`config.mk`:
```
export PLATFORM = asap7
export DESIGN_NAME = kbd_event_decoder
export DESIGN_NICKNAME = d
export VERILOG_FILES = /design/src/rtl/kbd_event_decoder.sv
export SDC_FILE = /design/constraint.sdc
export NUM_CORES = 1
export LEC_CHECK = 0
export ABC_CLOCK_PERIOD_IN_PS = 515
export BUFFER_PORTS_ARGS = -buffer_cell BUFx3_ASAP7_75t_R
export CORE_MARGIN = 1
export CORE_UTILIZATION = 45
export CORNER = TC
export CTS_BUF_LIST = BUFx4_ASAP7_75t_R BUFx8_ASAP7_75t_R BUFx16f_ASAP7_75t_R
export DETAILED_ROUTE_END_ITERATION = 10
export GPL_TIMING_DRIVEN = 0
export PLACE_DENSITY = 0.62
export SYNTH_ARGS = -nofsm -noshare
export SYNTH_HDL_FRONTEND = slang
export SYNTH_SLANG_ARGS = --single-unit
```
`constraint.sdc`:
```
# times in ps, capacitances in fF
create_clock -name clk -period 515 [get_ports clk]
set_clock_uncertainty 20 [all_clocks]
set_input_delay 103 -clock clk [delete_from_list [all_inputs] [get_ports clk]]
set_output_delay 103 -clock clk [all_outputs]
set_load 1 [all_outputs]
```
`src/rtl/kbd_event_decoder.sv`:
```
// PS/2 scancode stream decoder: make/break/E0/E1 parsing, modifier and caps tracking,
// typematic repeat suppression, and a first-word-fall-through event FIFO.
module kbd_event_decoder #(
   parameter int FIFO_DEPTH      = 8,
   parameter bit REPORT_BREAK    = 1'b1,
   parameter bit SUPPRESS_REPEAT = 1'b1,
   localparam int AW             = $clog2(FIFO_DEPTH),
   localparam int CW             = AW + 1
) (
   input  logic          clk,
   input  logic          clrn,
   input  logic          code_valid,
   input  logic [7:0]    code,
   input  logic          ev_rd,
   output logic          ev_valid,
   output logic [13:0]   ev_data,
   output logic [CW-1:0] ev_count,
   output logic          overflow,
   output logic [3:0]    mods,
   output logic [7:0]    held_key,
   output logic [2:0]    dbg_state
);

   typedef enum logic [2:0] {
      S_IDLE    = 3'd0,
      S_EXT     = 3'd1,
      S_BRK     = 3'd2,
      S_EXT_BRK = 3'd3,
      S_SKIP    = 3'd4
   } state_t;

   state_t      state_q, state_d;
   logic [2:0]  cnt_q, cnt_d;
   logic        dec_make, dec_brk, dec_ext;

   // Handshake: a byte is consumed on every clk edge where code_valid=1; an event
   // is popped on every edge where ev_rd=1 and ev_valid=1, otherwise ev_rd is ignored.
   always_comb begin
      state_d  = state_q;
      cnt_d    = cnt_q;
      dec_make = 1'b0;
      dec_brk  = 1'b0;
      dec_ext  = 1'b0;
      if (code_valid) begin
         case (state_q)
            S_IDLE: begin
               if (code == 8'hE0) state_d = S_EXT;
               else if (code == 8'hF0) state_d = S_BRK;
               else if (code == 8'hE1) begin
                  state_d = S_SKIP;
                  cnt_d   = 3'd7;
               end else if (!(code inside {8'hAA, 8'hFA, 8'hEE, 8'hFE, 8'h00, 8'hFF})) begin
                  dec_make = 1'b1;
               end
            end
            S_EXT: begin
               if (code == 8'hF0) state_d = S_EXT_BRK;
               else if (code == 8'hE0) state_d = S_EXT;
               else if (code == 8'hE1) begin
                  state_d = S_SKIP;
                  cnt_d   = 3'd7;
               end else begin
                  dec_make = 1'b1;
                  dec_ext  = 1'b1;
                  state_d  = S_IDLE;
               end
            end
            S_BRK: begin
               dec_brk = 1'b1;
               state_d = S_IDLE;
            end
            S_EXT_BRK: begin
               dec_brk = 1'b1;
               dec_ext = 1'b1;
               state_d = S_IDLE;
            end
            S_SKIP: begin
               cnt_d = cnt_q - 3'd1;
               if (cnt_q == 3'd1) state_d = S_IDLE;
            end
            default: state_d = S_IDLE;
         endcase
      end
   end

   // Key bookkeeping; mod flops: [0] lshift [1] rshift [2] lctrl [3] rctrl [4] lalt [5] ralt
   logic [5:0]  mod_q, mod_d, mod_sel;
   logic        caps_q, caps_d;
   logic        rec_ext_q, rec_ext_d, rec_held_q, rec_held_d;
   logic [7:0]  rec_code_q, rec_code_d, held_q, held_d;
   logic        fake, rec_match, make_ok, brk_ok, push;
   logic [13:0] ev_word;

   always_comb begin
      mod_sel[0] = !dec_ext && (code == 8'h12);
      mod_sel[1] = !dec_ext && (code == 8'h59);
      mod_sel[2] = !dec_ext && (code == 8'h14);
      mod_sel[3] =  dec_ext && (code == 8'h14);
      mod_sel[4] = !dec_ext && (code == 8'h11);
      mod_sel[5] =  dec_ext && (code == 8'h11);
      fake       = dec_ext && ((code == 8'h12) || (code == 8'h59));
      rec_match  = (rec_ext_q == dec_ext) && (rec_code_q == code);
      make_ok    = dec_make && !fake && !(SUPPRESS_REPEAT && rec_held_q && rec_match);
      brk_ok     = dec_brk && !fake;

      mod_d      = mod_q;
      caps_d     = caps_q;
      rec_ext_d  = rec_ext_q;
      rec_code_d = rec_code_q;
      rec_held_d = rec_held_q;
      held_d     = held_q;
      if (make_ok) begin
         mod_d      = mod_q | mod_sel;
         caps_d     = caps_q ^ (code == 8'h58);
         rec_ext_d  = dec_ext;
         rec_code_d = code;
         rec_held_d = 1'b1;
         held_d     = code;
      end
      if (brk_ok) begin
         mod_d = mod_q & ~mod_sel;
         if (rec_match) begin
            rec_held_d = 1'b0;
            held_d     = 8'h00;
         end
      end
      // Modifier fields report the state after this event has been applied.
      ev_word = {dec_brk, dec_ext, caps_d, mod_d[5] | mod_d[4], mod_d[3] | mod_d[2],
                 mod_d[1] | mod_d[0], code};
      push    = make_ok || (brk_ok && REPORT_BREAK);
   end

   always_ff @(posedge clk) begin
      if (!clrn) begin
         state_q    <= S_IDLE;
         cnt_q      <= 3'd0;
         mod_q      <= 6'd0;
         caps_q     <= 1'b0;
         rec_ext_q  <= 1'b0;
         rec_code_q <= 8'h00;
         rec_held_q <= 1'b0;
         held_q     <= 8'h00;
      end else begin
         state_q    <= state_d;
         cnt_q      <= cnt_d;
         mod_q      <= mod_d;
         caps_q     <= caps_d;
         rec_ext_q  <= rec_ext_d;
         rec_code_q <= rec_code_d;
         rec_held_q <= rec_held_d;
         held_q     <= held_d;
      end
   end

   // Event FIFO; a full FIFO still accepts a push when a pop happens on the same edge.
   logic [13:0]   mem_q [FIFO_DEPTH];
   logic [AW-1:0] wr_q, rd_q;
   logic [CW-1:0] count_q, count_d;
   logic          ovf_q, ovf_d, full, pop, wr_en;

   always_comb begin
      full    = (count_q == CW'(FIFO_DEPTH));
      pop     = ev_rd && (count_q != '0);
      wr_en   = push && (!full || pop);
      ovf_d   = ovf_q | (push && full && !pop);
      count_d = count_q;
      case ({wr_en, pop})
         2'b10:   count_d = count_q + CW'(1);
         2'b01:   count_d = count_q - CW'(1);
         default: count_d = count_q;
      endcase
   end

   always_ff @(posedge clk) begin
      if (!clrn) begin
         wr_q    <= '0;
         rd_q    <= '0;
         count_q <= '0;
         ovf_q   <= 1'b0;
      end else begin
         if (wr_en) wr_q <= wr_q + AW'(1);
         if (pop)   rd_q <= rd_q + AW'(1);
         count_q <= count_d;
         ovf_q   <= ovf_d;
      end
   end

   always_ff @(posedge clk) begin
      if (wr_en) mem_q[wr_q] <= ev_word;
   end

   assign ev_valid  = (count_q != '0);
   assign ev_data   = ev_valid ? mem_q[rd_q] : 14'h0000;
   assign ev_count  = count_q;
   assign overflow  = ovf_q;
   assign mods      = {caps_q, mod_q[5] | mod_q[4], mod_q[3] | mod_q[2], mod_q[1] | mod_q[0]};
   assign held_key  = held_q;
   assign dbg_state = state_q;

endmodule

```
==> impl_metrics.prom, run 1 <==
# TYPE chip_impl_metric gauge
chip_impl_metric{name="slowest_delay",unit="ps"} 65
chip_impl_metric{name="ir_worst_vdd",unit="V"} 0.00735
chip_impl_metric{name="fillers",unit=""} 1323
chip_impl_metric{name="power.clock.fraction",unit="%"} 23.4
chip_impl_info{name="outcome",value="finished clean"} 1
chip_impl_metric{name="ys_types",unit=""} 34
chip_impl_metric{name="clock_latency",unit="ps"} 111
chip_impl_metric{name="netlist_area",unit="µm²"} 116
chip_impl_metric{name="dr.first_iter.drc_count",unit=""} 193
chip_impl_metric{name="cts_num_sinks",unit=""} 157
chip_impl_info{name="worstSetupPathType",value="register to output pin"} 1
chip_impl_metric{name="floorplan.die_area",unit="µm²"} 326
chip_impl_metric{name="synth_top_area_share",unit="%"} 39.5
chip_impl_metric{name="grt_max_degree",unit=""} 19
chip_impl_metric{name="core-area",unit="µm²"} 255
chip_impl_metric{name="vias_per_cell",unit=""} 7.27
chip_impl_info{name="hold_path_startpoint",value="clrn"} 1
chip_impl_metric{name="areaGrowthSynthToFinish",unit="%"} 13.4
chip_impl_metric{name="flops_latches_synth",unit=""} 157
chip_impl_metric{name="drt_drc_violations_left",unit=""} 0
chip_impl_metric{name="overflow",unit=""} 0
chip_impl_metric{name="design.final.nets",unit=""} 997
chip_impl_metric{name="max_cap_violations",unit=""} 0
chip_impl_metric{name="drive_gt1_share",unit="%"} 33.4
chip_impl_metric{name="worst_setup_hold_path_clk_slew",unit="ps"} 18
chip_impl_info{name="regToRegStartpoint",value="dbg_state[1]$_SDFFE_PN0P_"} 1
chip_impl_info{name="hold_class",value="primary input to register"} 1
chip_impl_metric{name="fin_tns_setup",unit="ps"} 0
chip_impl_info{name="holdPathEnd",value="ev_count[2]$_SDFFE_PN0P_"} 1
chip_impl_metric{name="final_weighted_congestion_of_routability_driven_global_placement",unit=""} 0.580
chip_impl_metric{name="min_delay_path_depth",unit=""} 3
chip_impl_metric{name="total_power",unit="µW"} 1890
chip_impl_info{name="synth.top_cells.by_count",value="DFFHQNx1_ASAP7_75t_R (157), NAND2x1_ASAP7_75t_R (134), INVx1_ASAP7_75t_R (100), AO21x1_ASAP7_75t_R (72)"} 1
chip_impl_metric{name="power.net_switching",unit="µW"} 653
chip_impl_info{name="ys_dominant_reg_cell",value="DFFHQNx1_ASAP7_75t_R"} 1
chip_impl_info{name="synth_most_common_cell",value="DFFHQNx1_ASAP7_75t_R"} 1
chip_impl_metric{name="vias",unit=""} 8104
chip_impl_metric{name="detail_route.wirelength",unit="µm"} 2650
chip_impl_metric{name="row_count",unit=""} 59
chip_impl_metric{name="tritoncts.num_buffers",unit=""} 17
chip_impl_metric{name="ys_seq_area_share",unit="%"} 39.5
chip_impl_metric{name="synthesis.yosys.warnings",unit=""} 1
chip_impl_metric{name="cts_max_path_buffers",unit=""} 2
chip_impl_metric{name="power.static_leakage",unit="µW"} 0.124
chip_impl_metric{name="htree_num_levels",unit=""} 4
chip_impl_metric{name="routedWlPerCell",unit="µm"} 2.38
chip_impl_info{name="tritoncts",value="done"} 1
chip_impl_metric{name="global_route_wire_length_before_repair",unit="µm"} 4010
chip_impl_metric{name="firstDrtPassIters",unit=""} 4
chip_impl_metric{name="final-max-slew-violation-count",unit=""} 0
chip_impl_info{name="cts_root_buffer",value="BUFx4_ASAP7_75t_R"} 1
chip_impl_metric{name="worst_r2r_path_depth",unit=""} 12
chip_impl_metric{name="syn_nets",unit=""} 939
chip_impl_metric{name="ant_nets",unit=""} 0
chip_impl_metric{name="die_height",unit="µm"} 18.0
chip_impl_info{name="rsz0062_at_grt",value="false"} 1
chip_impl_metric{name="cts_setup_buffers",unit=""} 0
chip_impl_info{name="slowest_cell_on_the_critical_path",value="DFFHQNx1_ASAP7_75t_R"} 1
chip_impl_metric{name="comb_pwr_share",unit="%"} 41.3
chip_impl_info{name="critical_path.endpoint_type",value="output pin"} 1
chip_impl_metric{name="first_global_vias",unit=""} 7449
chip_impl_metric{name="layout_min_cycle_time",unit="ps"} 496
chip_impl_metric{name="asyncSetResetFlopFracSynth",unit="%"} 0
chip_impl_metric{name="groute.usage.overall",unit="%"} 10.0
chip_impl_info{name="synthDominantAreaCellType",value="DFFHQNx1_ASAP7_75t_R"} 1
chip_impl_metric{name="number_of_instances_in_the_synthesized_netlist",unit=""} 926
chip_impl_info{name="cp-start-kind",value="register"} 1
chip_impl_metric{name="worst_slew_margin_rel",unit="%"} 66.4
chip_impl_metric{name="timing.reg2reg.setup_slack",unit="ps"} 63
chip_impl_info{name="worstPathCellList",value="BUFx3 -> BUFx3 -> NAND2x1 -> OA211x2 -> OR3x1 -> AND3x1 -> BUFx3"} 1
chip_impl_metric{name="worst-slew-pin-transition",unit="ps"} 108
chip_impl_metric{name="floorplan.io_pins",unit=""} 47
chip_impl_metric{name="final_cell_area",unit="µm²"} 131
chip_impl_metric{name="ant_cells",unit=""} 0
chip_impl_metric{name="post-dp-hpwl",unit="µm"} 1890
chip_impl_metric{name="chipWidth",unit="µm"} 18.0
chip_impl_metric{name="power.internal",unit="µW"} 1230
chip_impl_metric{name="critPathMaxFanout",unit=""} 10
chip_impl_info{name="crit-reg2reg-capture",value="ev_count[2]$_SDFFE_PN0P_"} 1
chip_impl_metric{name="power_density",unit="nW/µm²"} 14400
chip_impl_metric{name="io_buffers",unit=""} 39
chip_impl_metric{name="seqPwrFrac",unit="%"} 35.3
chip_impl_info{name="cp_common_cell",value="BUFx3_ASAP7_75t_R"} 1
chip_impl_metric{name="start_util",unit="%"} 45.5
chip_impl_metric{name="cp.required",unit="ps"} 392
chip_impl_metric{name="report.final.hold_viol_count",unit=""} 0
chip_impl_metric{name="power.switching_fraction",unit="%"} 34.6
chip_impl_metric{name="final_min_period_over_clock_period",unit="%"} 96.4
chip_impl_metric{name="max_clock_freq",unit="MHz"} 2010
chip_impl_info{name="synth_area_leaders",value="DFFHQNx1_ASAP7_75t_R (40%), NAND2x1_ASAP7_75t_R (10%), OA211x2_ASAP7_75t_R (6.5%)"} 1
chip_impl_metric{name="placement.cell_area",unit="µm²"} 123
chip_impl_metric{name="crit_arrival",unit="ps"} 373
chip_impl_metric{name="finalSetupViolCount",unit=""} 0
chip_impl_metric{name="synth.avg_cell_area",unit="µm²"} 0.125
-- registers in the layout (all words and copies together), names as in the netlist, 3 cells and up, named ones only --
signal,flops
ev_count,4
mod_q,6
wr_q,3
dbg_state,3
rec_code_q,8
cnt_q,3
rd_q,3
held_key,8
mem_q,112
-- per-layer routing --
layer  vias to the layer above  share of wire [%]  GRT usage [%]  wire length (µm)
M1                        3219                  -              -                 -
M2                        4519                 43           24.4              1150
M3                         316                 48           20.0              1280
M4                          50                6.5           2.51               172
M5                           0                1.8           1.86                47
M6                           0                  0              0                 0
M7                           -                  0              0                 0
-- how the worst max path moves through the flow --
stage / from / endpoint / slack (ps) / depth (start not counted)
after floorplan: code[5] / ev_count[2]$_SDFFE_PN0P_ / 14 / 13
after global placement: code[5] / ev_count[2]$_SDFFE_PN0P_ / -12 / 13
after detailed placement: code[5] / ev_count[2]$_SDFFE_PN0P_ / -13 / 13
after CTS: register / ev_data[1] / 2 / 7
after global routing: register / ev_data[1] / 6 / 7
final: register / ev_data[2] / 19 / 7
-- layout by cell type, fill, tap and decap left out, types with 6 or more instances in the layout --
cell	count
NAND2x1_ASAP7_75t_R	134
OR3x1_ASAP7_75t_R	39
OR4x1_ASAP7_75t_R	9
AND2x2_ASAP7_75t_R	36
DFFHQNx1_ASAP7_75t_R	157
AND5x1_ASAP7_75t_R	7
AND3x1_ASAP7_75t_R	37
BUFx3_ASAP7_75t_R	55
OA211x2_ASAP7_75t_R	65
AOI211x1_ASAP7_75t_R	17
BUFx16f_ASAP7_75t_R	16
OA21x2_ASAP7_75t_R	65
BUFx2_ASAP7_75t_R	48
XNOR2x2_ASAP7_75t_R	12
INVx1_ASAP7_75t_R	100
NOR2x1_ASAP7_75t_R	52
OAI21x1_ASAP7_75t_R	11
AOI21x1_ASAP7_75t_R	9
OR2x2_ASAP7_75t_R	6
OR5x1_ASAP7_75t_R	9
AO21x1_ASAP7_75t_R	72
-- metrics by stage --
| stage | util (%) | hold slack [ps] | instances | setup slack, ps |
|---|---|---|---|---|
| after global routing | 51.6 | 3.95 | 1115 | 5.59 |
| after detailed placement | 48.2 | 33.7 | 1083 | -12.6 |
| after CTS | 51.6 | 6.80 | 1115 | 1.83 |
| after floorplan | - | 31.3 | 926 | 13.7 |
| final | 51.6 | 7.96 | 1115 | 18.6 |
| after global placement | 48.2 | 32.9 | 1083 | -11.9 |
-- worst max-delay path: cells and delay by family (launching register included) --
kind,cells,cell delay (ps)
compound gates,1,38
buf+inv,3,91
flops,1,65
simple gates,3,67
-- cell type report --
cell class                      instances  area [µm²]  area share, %
Multi-Input combinational cell        596        59.6           45.3
Sequential cell                       157        45.8           34.8
Buffer                                 73        6.24           4.75
Clock buffer                           17        5.23           3.98
Inverter                              100        4.37           3.33
Tap cell                              118        3.44           2.62
Timing Repair Buffer                   39        3.41           2.60
Clock inverter                         15        3.34           2.54
-- power by group through the flow --
stage,clock network (µW),logic [µW],registers (µW)
6_report,442,780,665
5_1_grt,456,817,672
4_1_cts,444,781,666
3_5_place_dp,0,777,678
3_3_place_gp,0,774,679
2_1_floorplan,0,633,670
-- kinds of logic after synthesis --
kind of cell | synth area share [%]
AO/OA/AOI/OAI | 23.2
XOR/XNOR | 1.80
adder cells (fa/ha/maj) | 0.176
buffers and inverters | 9.09
flip-flops | 39.5
AND/OR/NAND/NOR | 26.2
-- repair_timing --
action,in CTS,in global routing
hold buffers,0,0
gates resized for setup,1,4
endpoints found under the setup margin,1,14
(Power assumes the default switching activity.)
==> inputs of run 2 (changes only) <==
==> constraint.sdc (replaced) <==
# times in ps, capacitances in fF
create_clock -name clk -period 515 [get_ports clk]
set_clock_uncertainty 20 [all_clocks]
set_input_delay 25.75 -clock clk [delete_from_list [all_inputs] [get_ports clk]]
set_output_delay 25.75 -clock clk [all_outputs]
set_load 1 [all_outputs]
==> run 2 against run 1 <==
Against the previous run: cell area is 2.2% higher; core utilization is 1.1 points higher; cell count is 3.6% higher; maximum frequency is 2.0% higher; clock power hardly changed; first-iteration DRC count is 1.6% higher; count of clock-buffer cells in the layout stayed put; die area stayed put; critical path depth is 7 higher; via count is 3.2% higher.
==> impl_metrics.prom, run 2 (synthesized netlist as in run 1, its figures left out) <==
# TYPE chip_impl_metric gauge
chip_impl_metric{name="crit_arrival",unit="ps"} 561
chip_impl_info{name="worstSetupPathType",value="register to register"} 1
chip_impl_info{name="cp-start-kind",value="register"} 1
chip_impl_info{name="most-common-layout-cells",value="DFFHQNx1_ASAP7_75t_R (157), NAND2x1_ASAP7_75t_R (134), INVx1_ASAP7_75t_R (100), BUFx2_ASAP7_75t_R (92), AO21x1_ASAP7_75t_R (72)"} 1
chip_impl_metric{name="row_count",unit=""} 59
chip_impl_metric{name="ir_worst_vdd",unit="V"} 0.00731
chip_impl_metric{name="layout_min_cycle_time",unit="ps"} 487
chip_impl_metric{name="cts_num_sinks",unit=""} 157
chip_impl_metric{name="critical_path.n_buffers_inverters",unit=""} 5
chip_impl_metric{name="detail_route.wirelength",unit="µm"} 2700
chip_impl_metric{name="vias_per_cell",unit=""} 7.24
chip_impl_metric{name="htree_num_levels",unit=""} 4
chip_impl_metric{name="first_global_vias",unit=""} 7642
chip_impl_info{name="crit_family",value="simple AND/OR/NAND/NOR gates"} 1
chip_impl_metric{name="post-dp-hpwl",unit="µm"} 1890
chip_impl_info{name="tritoncts",value="done"} 1
chip_impl_metric{name="cp.required",unit="ps"} 589
chip_impl_metric{name="global_route_wire_length_before_repair",unit="µm"} 4090
chip_impl_metric{name="floorplan.io_pins",unit=""} 47
chip_impl_metric{name="max_clock_freq",unit="MHz"} 2050
chip_impl_metric{name="power_density",unit="nW/µm²"} 14100
chip_impl_metric{name="clock_latency",unit="ps"} 110
chip_impl_metric{name="final-max-slew-violation-count",unit=""} 0
chip_impl_info{name="critical_path.endpoint_type",value="register"} 1
chip_impl_info{name="worstPathCellList",value="INVx1 -> OR4x1 -> AND3x1 -> OA211x2 -> OA31x2 -> BUFx6f -> NAND2x1 -> INVx1 -> FAx1 -> AO21x1 -> AND4x1 -> BUFx2 -> AO21x1 -> BUFx2"} 1
chip_impl_metric{name="firstDrtPassIters",unit=""} 3
chip_impl_metric{name="worst-slew-pin-transition",unit="ps"} 106
chip_impl_metric{name="ant_cells",unit=""} 0
chip_impl_metric{name="final_min_period_over_clock_period",unit="%"} 94.5
chip_impl_metric{name="largest_register_ff_count",unit=""} 112
chip_impl_metric{name="finalSetupViolCount",unit=""} 0
chip_impl_metric{name="max_cap_violations",unit=""} 0
chip_impl_metric{name="ant_nets",unit=""} 0
chip_impl_info{name="rsz0062_at_grt",value="false"} 1
chip_impl_metric{name="design.final.nets",unit=""} 1037
chip_impl_metric{name="slowest_delay",unit="ps"} 65
chip_impl_info{name="hold_class",value="primary input to register"} 1
chip_impl_metric{name="worst_setup_hold_path_clk_slew",unit="ps"} 22
chip_impl_info{name="mostFrequentLayoutCell",value="DFFHQNx1_ASAP7_75t_R"} 1
chip_impl_metric{name="grt_max_degree",unit=""} 19
chip_impl_info{name="cts_root_buffer",value="BUFx4_ASAP7_75t_R"} 1
chip_impl_info{name="outcome",value="finished clean"} 1
chip_impl_metric{name="fin_tns_setup",unit="ps"} 0
chip_impl_metric{name="worst_slew_margin_rel",unit="%"} 66.9
chip_impl_metric{name="cts_max_path_buffers",unit=""} 2
chip_impl_metric{name="core-area",unit="µm²"} 255
chip_impl_metric{name="overflow",unit=""} 0
chip_impl_metric{name="fillers",unit=""} 1318
chip_impl_metric{name="io_buffers",unit=""} 39
chip_impl_metric{name="critPathMaxFanout",unit=""} 10
chip_impl_info{name="slowest_cell_on_the_critical_path",value="DFFHQNx1_ASAP7_75t_R"} 1
chip_impl_metric{name="final_weighted_congestion_of_routability_driven_global_placement",unit=""} 0.580
chip_impl_metric{name="vias",unit=""} 8363
chip_impl_metric{name="power.static_leakage",unit="µW"} 0.127
chip_impl_metric{name="drive_gt1_share",unit="%"} 36.0
chip_impl_info{name="registers.top_by_ff_count",value="mem_q"} 1
chip_impl_metric{name="die_height",unit="µm"} 18.0
chip_impl_metric{name="report.final.hold_viol_count",unit=""} 0
chip_impl_metric{name="tritoncts.num_buffers",unit=""} 17
chip_impl_metric{name="start_util",unit="%"} 45.5
chip_impl_metric{name="drt_drc_violations_left",unit=""} 0
chip_impl_metric{name="fin_worst_hold_slack",unit="ps"} 1.45
chip_impl_metric{name="timing.reg2reg.setup_slack",unit="ps"} 28
chip_impl_metric{name="groute.usage.overall",unit="%"} 10.2
chip_impl_metric{name="routedWlPerCell",unit="µm"} 2.33
chip_impl_metric{name="areaGrowthSynthToFinish",unit="%"} 15.8
chip_impl_metric{name="floorplan.die_area",unit="µm²"} 326
chip_impl_metric{name="dr.first_iter.drc_count",unit=""} 196
chip_impl_metric{name="chipWidth",unit="µm"} 18.0
[run 2: changes by cell type in the layout (fill, tap and decap cells not counted), sizes merged]
cell / delta
BUF: +40
[run 2: final cells by class]
class	instances	area [µm²]	area share (%)
flip-flops and latches	157	45.8	34.1
well taps	118	3.44	2.56
repair buffers	79	6.33	4.71
clock inverters	15	3.34	2.49
clock buffers	17	5.23	3.90
multi-input cells	596	59.6	44.4
plain buffers	73	6.15	4.58
inverters	100	4.37	3.26
[run 2: power by group]
| part | total [µW] | switching (µW) | internal, µW | leakage [µW] |
|---|---|---|---|---|
| sequential | 665 | 83.6 | 582 | 0.0349 |
| combinational | 788 | 376 | 412 | 0.0809 |
| clock | 441 | 196 | 245 | 0.0110 |
| total | 1890 | 656 | 1240 | 0.127 |
[run 2: final timing paths]
kind	startpoint	cells after the start	endpoint
hold reg to reg	mem_q[1][8]$_DFFE_PP_	1	mem_q[1][8]$_DFFE_PP_
hold / removal	code[2]	5	mem_q[7][2]$_DFFE_PP_
setup / recovery	dbg_state[1]$_SDFFE_PN0P_	14	ev_count[2]$_SDFFE_PN0P_
setup reg to reg	dbg_state[1]$_SDFFE_PN0P_	14	ev_count[2]$_SDFFE_PN0P_
[run 2: what timing repair did]
action                                 in CTS  in global routing
endpoints found under the hold margin     109                  2
hold buffers                               38                  2
resized for setup                           0                  0
setup buffers                               0                  0
[run 2: per-stage QoR]
step | setup slack (ps) | instances | util [%] | area (µm²) | total power (µW)
2_1_floorplan | 90.3 | 926 | - | 116 | 1300
3_3_place_gp | 65.3 | 1083 | 48.2 | 123 | 1450
3_5_place_dp | 64.6 | 1083 | 48.2 | 123 | 1460
5_1_grt | 14.8 | 1155 | 52.7 | 134 | 1950
6_report | 28.3 | 1155 | 52.7 | 134 | 1890
4_1_cts | 34.5 | 1153 | 52.7 | 134 | 1900
[run 2: per-layer routing]
layer / GRT usage [%] / vias to the layer above / share of wire (%) / wire, µm
M1: - / 3299 / - / -
M2: 24.6 / 4687 / 43 / 1150
M3: 20.5 / 325 / 49 / 1320
M4: 2.48 / 52 / 6.5 / 176
M5: 1.91 / 0 / 1.6 / 42
M6: 0 / 0 / 0 / 0
M7: 0 / - / 0 / 0
[run 2: worst register-to-register path, stage by stage, from the launching register on]
cell and delay, ps:
DFFHQNx1_ASAP7_75t_R 65, INVx1_ASAP7_75t_R 21, OR4x1_ASAP7_75t_R 53, AND3x1_ASAP7_75t_R 29
OA211x2_ASAP7_75t_R 36, OA31x2_ASAP7_75t_R 29, BUFx6f_ASAP7_75t_R 23, NAND2x1_ASAP7_75t_R 29
INVx1_ASAP7_75t_R 20, FAx1_ASAP7_75t_R 34, AO21x1_ASAP7_75t_R 29, AND4x1_ASAP7_75t_R 32
BUFx2_ASAP7_75t_R 19, AO21x1_ASAP7_75t_R 14, BUFx2_ASAP7_75t_R 17
==> inputs of run 3 (changes only) <==
--- a/config.mk
+++ b/config.mk
@@ -5,7 +5,7 @@
 export SDC_FILE = /design/constraint.sdc
 export NUM_CORES = 1
 export LEC_CHECK = 0
-export ABC_CLOCK_PERIOD_IN_PS = 515
+export ABC_CLOCK_PERIOD_IN_PS = 470
 export BUFFER_PORTS_ARGS = -buffer_cell BUFx3_ASAP7_75t_R
 export CORE_MARGIN = 1
 export CORE_UTILIZATION = 45
==> constraint.sdc (replaced) <==
# times in ps, capacitances in fF
create_clock -name clk -period 470 [get_ports clk]
set_clock_uncertainty 20 [all_clocks]
set_input_delay 23.5 -clock clk [delete_from_list [all_inputs] [get_ports clk]]
set_output_delay 23.5 -clock clk [all_outputs]
set_load 1 [all_outputs]
==> run 3 against run 2 <==
Against the previous run: register-to-register slack worse by 7 ps; total power up 9.8%; cell area up 0.40%; flip-flop and latch count unchanged; clock power up 10%; core utilization up 0.21 points; hold slack better by 2.4 ps; first-iteration DRC count up 4.1%; via count down 0.17%; sequential share of layout area down 0.14 points.
==> impl_metrics.prom, run 3 (synthesized netlist as in run 1, its figures left out) <==
# TYPE chip_impl_metric gauge
chip_impl_info{name="most_heavily_used_metal_layer_in_global_routing",value="M2"} 1
chip_impl_metric{name="power.net_switching",unit="µW"} 721
chip_impl_info{name="hold_class",value="primary input to register"} 1
chip_impl_metric{name="worst_slew_margin_rel",unit="%"} 66.4
chip_impl_metric{name="placed_cells_incl_taps",unit=""} 1083
chip_impl_metric{name="critPathMaxFanout",unit=""} 10
chip_impl_metric{name="post-dp-hpwl",unit="µm"} 1890
chip_impl_metric{name="die_height",unit="µm"} 18.0
chip_impl_metric{name="power_density",unit="nW/µm²"} 15400
chip_impl_metric{name="vias_per_cell",unit=""} 7.19
chip_impl_metric{name="worst-slew-pin-transition",unit="ps"} 108
chip_impl_metric{name="io_buffers",unit=""} 39
chip_impl_info{name="registers.top_by_ff_count",value="mem_q"} 1
chip_impl_metric{name="dr.first_iter.drc_count",unit=""} 204
chip_impl_info{name="most-common-layout-cells",value="DFFHQNx1_ASAP7_75t_R (157), NAND2x1_ASAP7_75t_R (133), INVx1_ASAP7_75t_R (100), BUFx2_ASAP7_75t_R (95), AO21x1_ASAP7_75t_R (72)"} 1
chip_impl_metric{name="floorplan.io_pins",unit=""} 47
chip_impl_metric{name="crit_arrival",unit="ps"} 523
chip_impl_metric{name="max_cap_violations",unit=""} 0
chip_impl_metric{name="cts_num_sinks",unit=""} 157
chip_impl_metric{name="tritoncts.num_buffers",unit=""} 17
chip_impl_metric{name="gr_util_m3",unit="%"} 20.7
chip_impl_metric{name="largest_register_ff_count",unit=""} 112
chip_impl_metric{name="vias",unit=""} 8349
chip_impl_metric{name="total_power",unit="µW"} 2080
chip_impl_metric{name="fillers",unit=""} 1335
chip_impl_metric{name="finalSetupViolCount",unit=""} 0
chip_impl_metric{name="layout_min_cycle_time",unit="ps"} 449
chip_impl_metric{name="comb_pwr_share",unit="%"} 41.7
chip_impl_metric{name="clock_latency",unit="ps"} 111
chip_impl_metric{name="row_count",unit=""} 59
chip_impl_metric{name="final_weighted_congestion_of_routability_driven_global_placement",unit=""} 0.580
chip_impl_info{name="rsz0062_at_grt",value="false"} 1
chip_impl_metric{name="power.clock.fraction",unit="%"} 23.3
chip_impl_metric{name="ir_worst_vdd",unit="V"} 0.00801
chip_impl_metric{name="seqPwrFrac",unit="%"} 35.0
chip_impl_metric{name="report.final.hold_viol_count",unit=""} 0
chip_impl_metric{name="first_global_vias",unit=""} 7668
chip_impl_info{name="tritoncts",value="done"} 1
chip_impl_metric{name="routedWlPerCell",unit="µm"} 2.33
chip_impl_metric{name="cts_max_path_buffers",unit=""} 2
chip_impl_metric{name="finalCoreUtilization",unit="%"} 52.9
chip_impl_metric{name="fin_tns_setup",unit="ps"} 0
chip_impl_metric{name="cp.required",unit="ps"} 544
chip_impl_metric{name="overflow",unit=""} 0
chip_impl_metric{name="ant_nets",unit=""} 0
chip_impl_metric{name="design.final.nets",unit=""} 1043
chip_impl_metric{name="final_cell_area",unit="µm²"} 135
chip_impl_metric{name="power.switching_fraction",unit="%"} 34.7
chip_impl_metric{name="htree_num_levels",unit=""} 4
chip_impl_metric{name="start_util",unit="%"} 45.5
chip_impl_info{name="critical_path.endpoint_type",value="register"} 1
chip_impl_metric{name="areaGrowthSynthToFinish",unit="%"} 16.3
chip_impl_metric{name="firstDrtPassIters",unit=""} 3
chip_impl_info{name="hold_path_startpoint",value="code[5]"} 1
chip_impl_metric{name="power.internal",unit="µW"} 1360
chip_impl_metric{name="max_clock_freq",unit="MHz"} 2230
chip_impl_metric{name="floorplan.die_area",unit="µm²"} 326
chip_impl_info{name="cts_root_buffer",value="BUFx4_ASAP7_75t_R"} 1
chip_impl_info{name="crit_family",value="simple AND/OR/NAND/NOR gates"} 1
chip_impl_metric{name="global_route_wire_length_before_repair",unit="µm"} 4100
chip_impl_info{name="slowest_cell_on_the_critical_path",value="DFFHQNx1_ASAP7_75t_R"} 1
chip_impl_metric{name="core-area",unit="µm²"} 255
chip_impl_metric{name="use_m2",unit="%"} 24.6
chip_impl_metric{name="final-max-slew-violation-count",unit=""} 0
chip_impl_metric{name="final_min_period_over_clock_period",unit="%"} 95.5
chip_impl_metric{name="chipWidth",unit="µm"} 18.0
chip_impl_info{name="regToRegStartpoint",value="dbg_state[1]$_SDFFE_PN0P_"} 1
chip_impl_metric{name="groute.usage.overall",unit="%"} 10.2
chip_impl_metric{name="placement.cell_area",unit="µm²"} 123
chip_impl_metric{name="grt_max_degree",unit=""} 19
chip_impl_metric{name="drive_gt1_share",unit="%"} 36.4
chip_impl_metric{name="fin_cells",unit=""} 1161
chip_impl_metric{name="worst_setup_hold_path_clk_slew",unit="ps"} 21
chip_impl_info{name="cp-start-kind",value="register"} 1
chip_impl_metric{name="drt_drc_violations_left",unit=""} 0
chip_impl_info{name="worstSetupPathType",value="register to register"} 1
chip_impl_info{name="mostFrequentLayoutCell",value="DFFHQNx1_ASAP7_75t_R"} 1
chip_impl_info{name="outcome",value="finished clean"} 1
chip_impl_metric{name="critical_path.n_buffers_inverters",unit=""} 4
chip_impl_metric{name="slowest_delay",unit="ps"} 62
chip_impl_info{name="beginning_of_the_critical_path",value="dbg_state[1]$_SDFFE_PN0P_"} 1
chip_impl_metric{name="detail_route.wirelength",unit="µm"} 2710
chip_impl_info{name="worstPathCellList",value="INVx1 -> OR4x1 -> AND3x1 -> OA211x2 -> OA31x2 -> BUFx6f -> NAND2x2 -> INVx1 -> FAx1 -> AO21x1 -> AND4x1 -> BUFx2 -> AO21x1"} 1
chip_impl_metric{name="globalRoutem4Util",unit="%"} 2.47
chip_impl_metric{name="power.static_leakage",unit="µW"} 0.128
chip_impl_metric{name="ant_cells",unit=""} 0
[run 3: final cells by class]
class	instances	area, µm²	share of cell area (%)
Tap cell	118	3.44	2.55
Sequential cell	157	45.8	34.0
Clock buffer	17	5.23	3.88
Buffer	73	6.15	4.57
Inverter	100	4.37	3.25
Timing Repair Buffer	85	6.81	5.05
Clock inverter	15	3.34	2.48
Multi-Input combinational cell	596	59.6	44.2
[run 3: metrics by stage]
stage          setup slack, ps  hold WS (ps)
4_1_cts                   5.66          2.00
3_3_place_gp              22.6          32.9
3_5_place_dp              21.9          33.7
6_report                  21.1          3.84
5_1_grt                   11.9          1.53
2_1_floorplan             45.3          22.4
[run 3: final timing paths]
path	to	depth (start not counted)	slack (ps)
max	ev_count[2]$_SDFFE_PN0P_	13	21
min	mem_q[7][5]$_DFFE_PP_	5	4
max reg2reg	ev_count[2]$_SDFFE_PN0P_	13	21
min reg2reg	mem_q[1][8]$_DFFE_PP_	1	33
[run 3: layer usage]
layer | wire length [µm] | vias up
M7 | 0 | -
M3 | 1340 | 325
M6 | 0 | 0
M4 | 164 | 50
M1 | - | 3311
M2 | 1160 | 4663
M5 | 43 | 0
[run 3: worst min-delay path, delay by kind of cell]
kind	cells	cell delay (ps)
buffers and inverters	4	93
AO/OA/AOI/OAI	1	31
[run 3: what timing repair did]
action | in CTS | in global routing
setup endpoints to repair | 0 | 1
setup buffers | 0 | 3
endpoints found under the hold margin | 109 | 0
hold buffers | 43 | 0
gates resized for setup | 0 | 1
[run 3: power groups by stage]
stage | Clock (µW) | Sequential, µW | Combinational, µW
global route | 500 | 736 | 906
finish | 485 | 729 | 866
detailed placement | 0 | 743 | 852
CTS | 487 | 730 | 864
global placement | 0 | 744 | 848
floorplan | 0 | 734 | 693
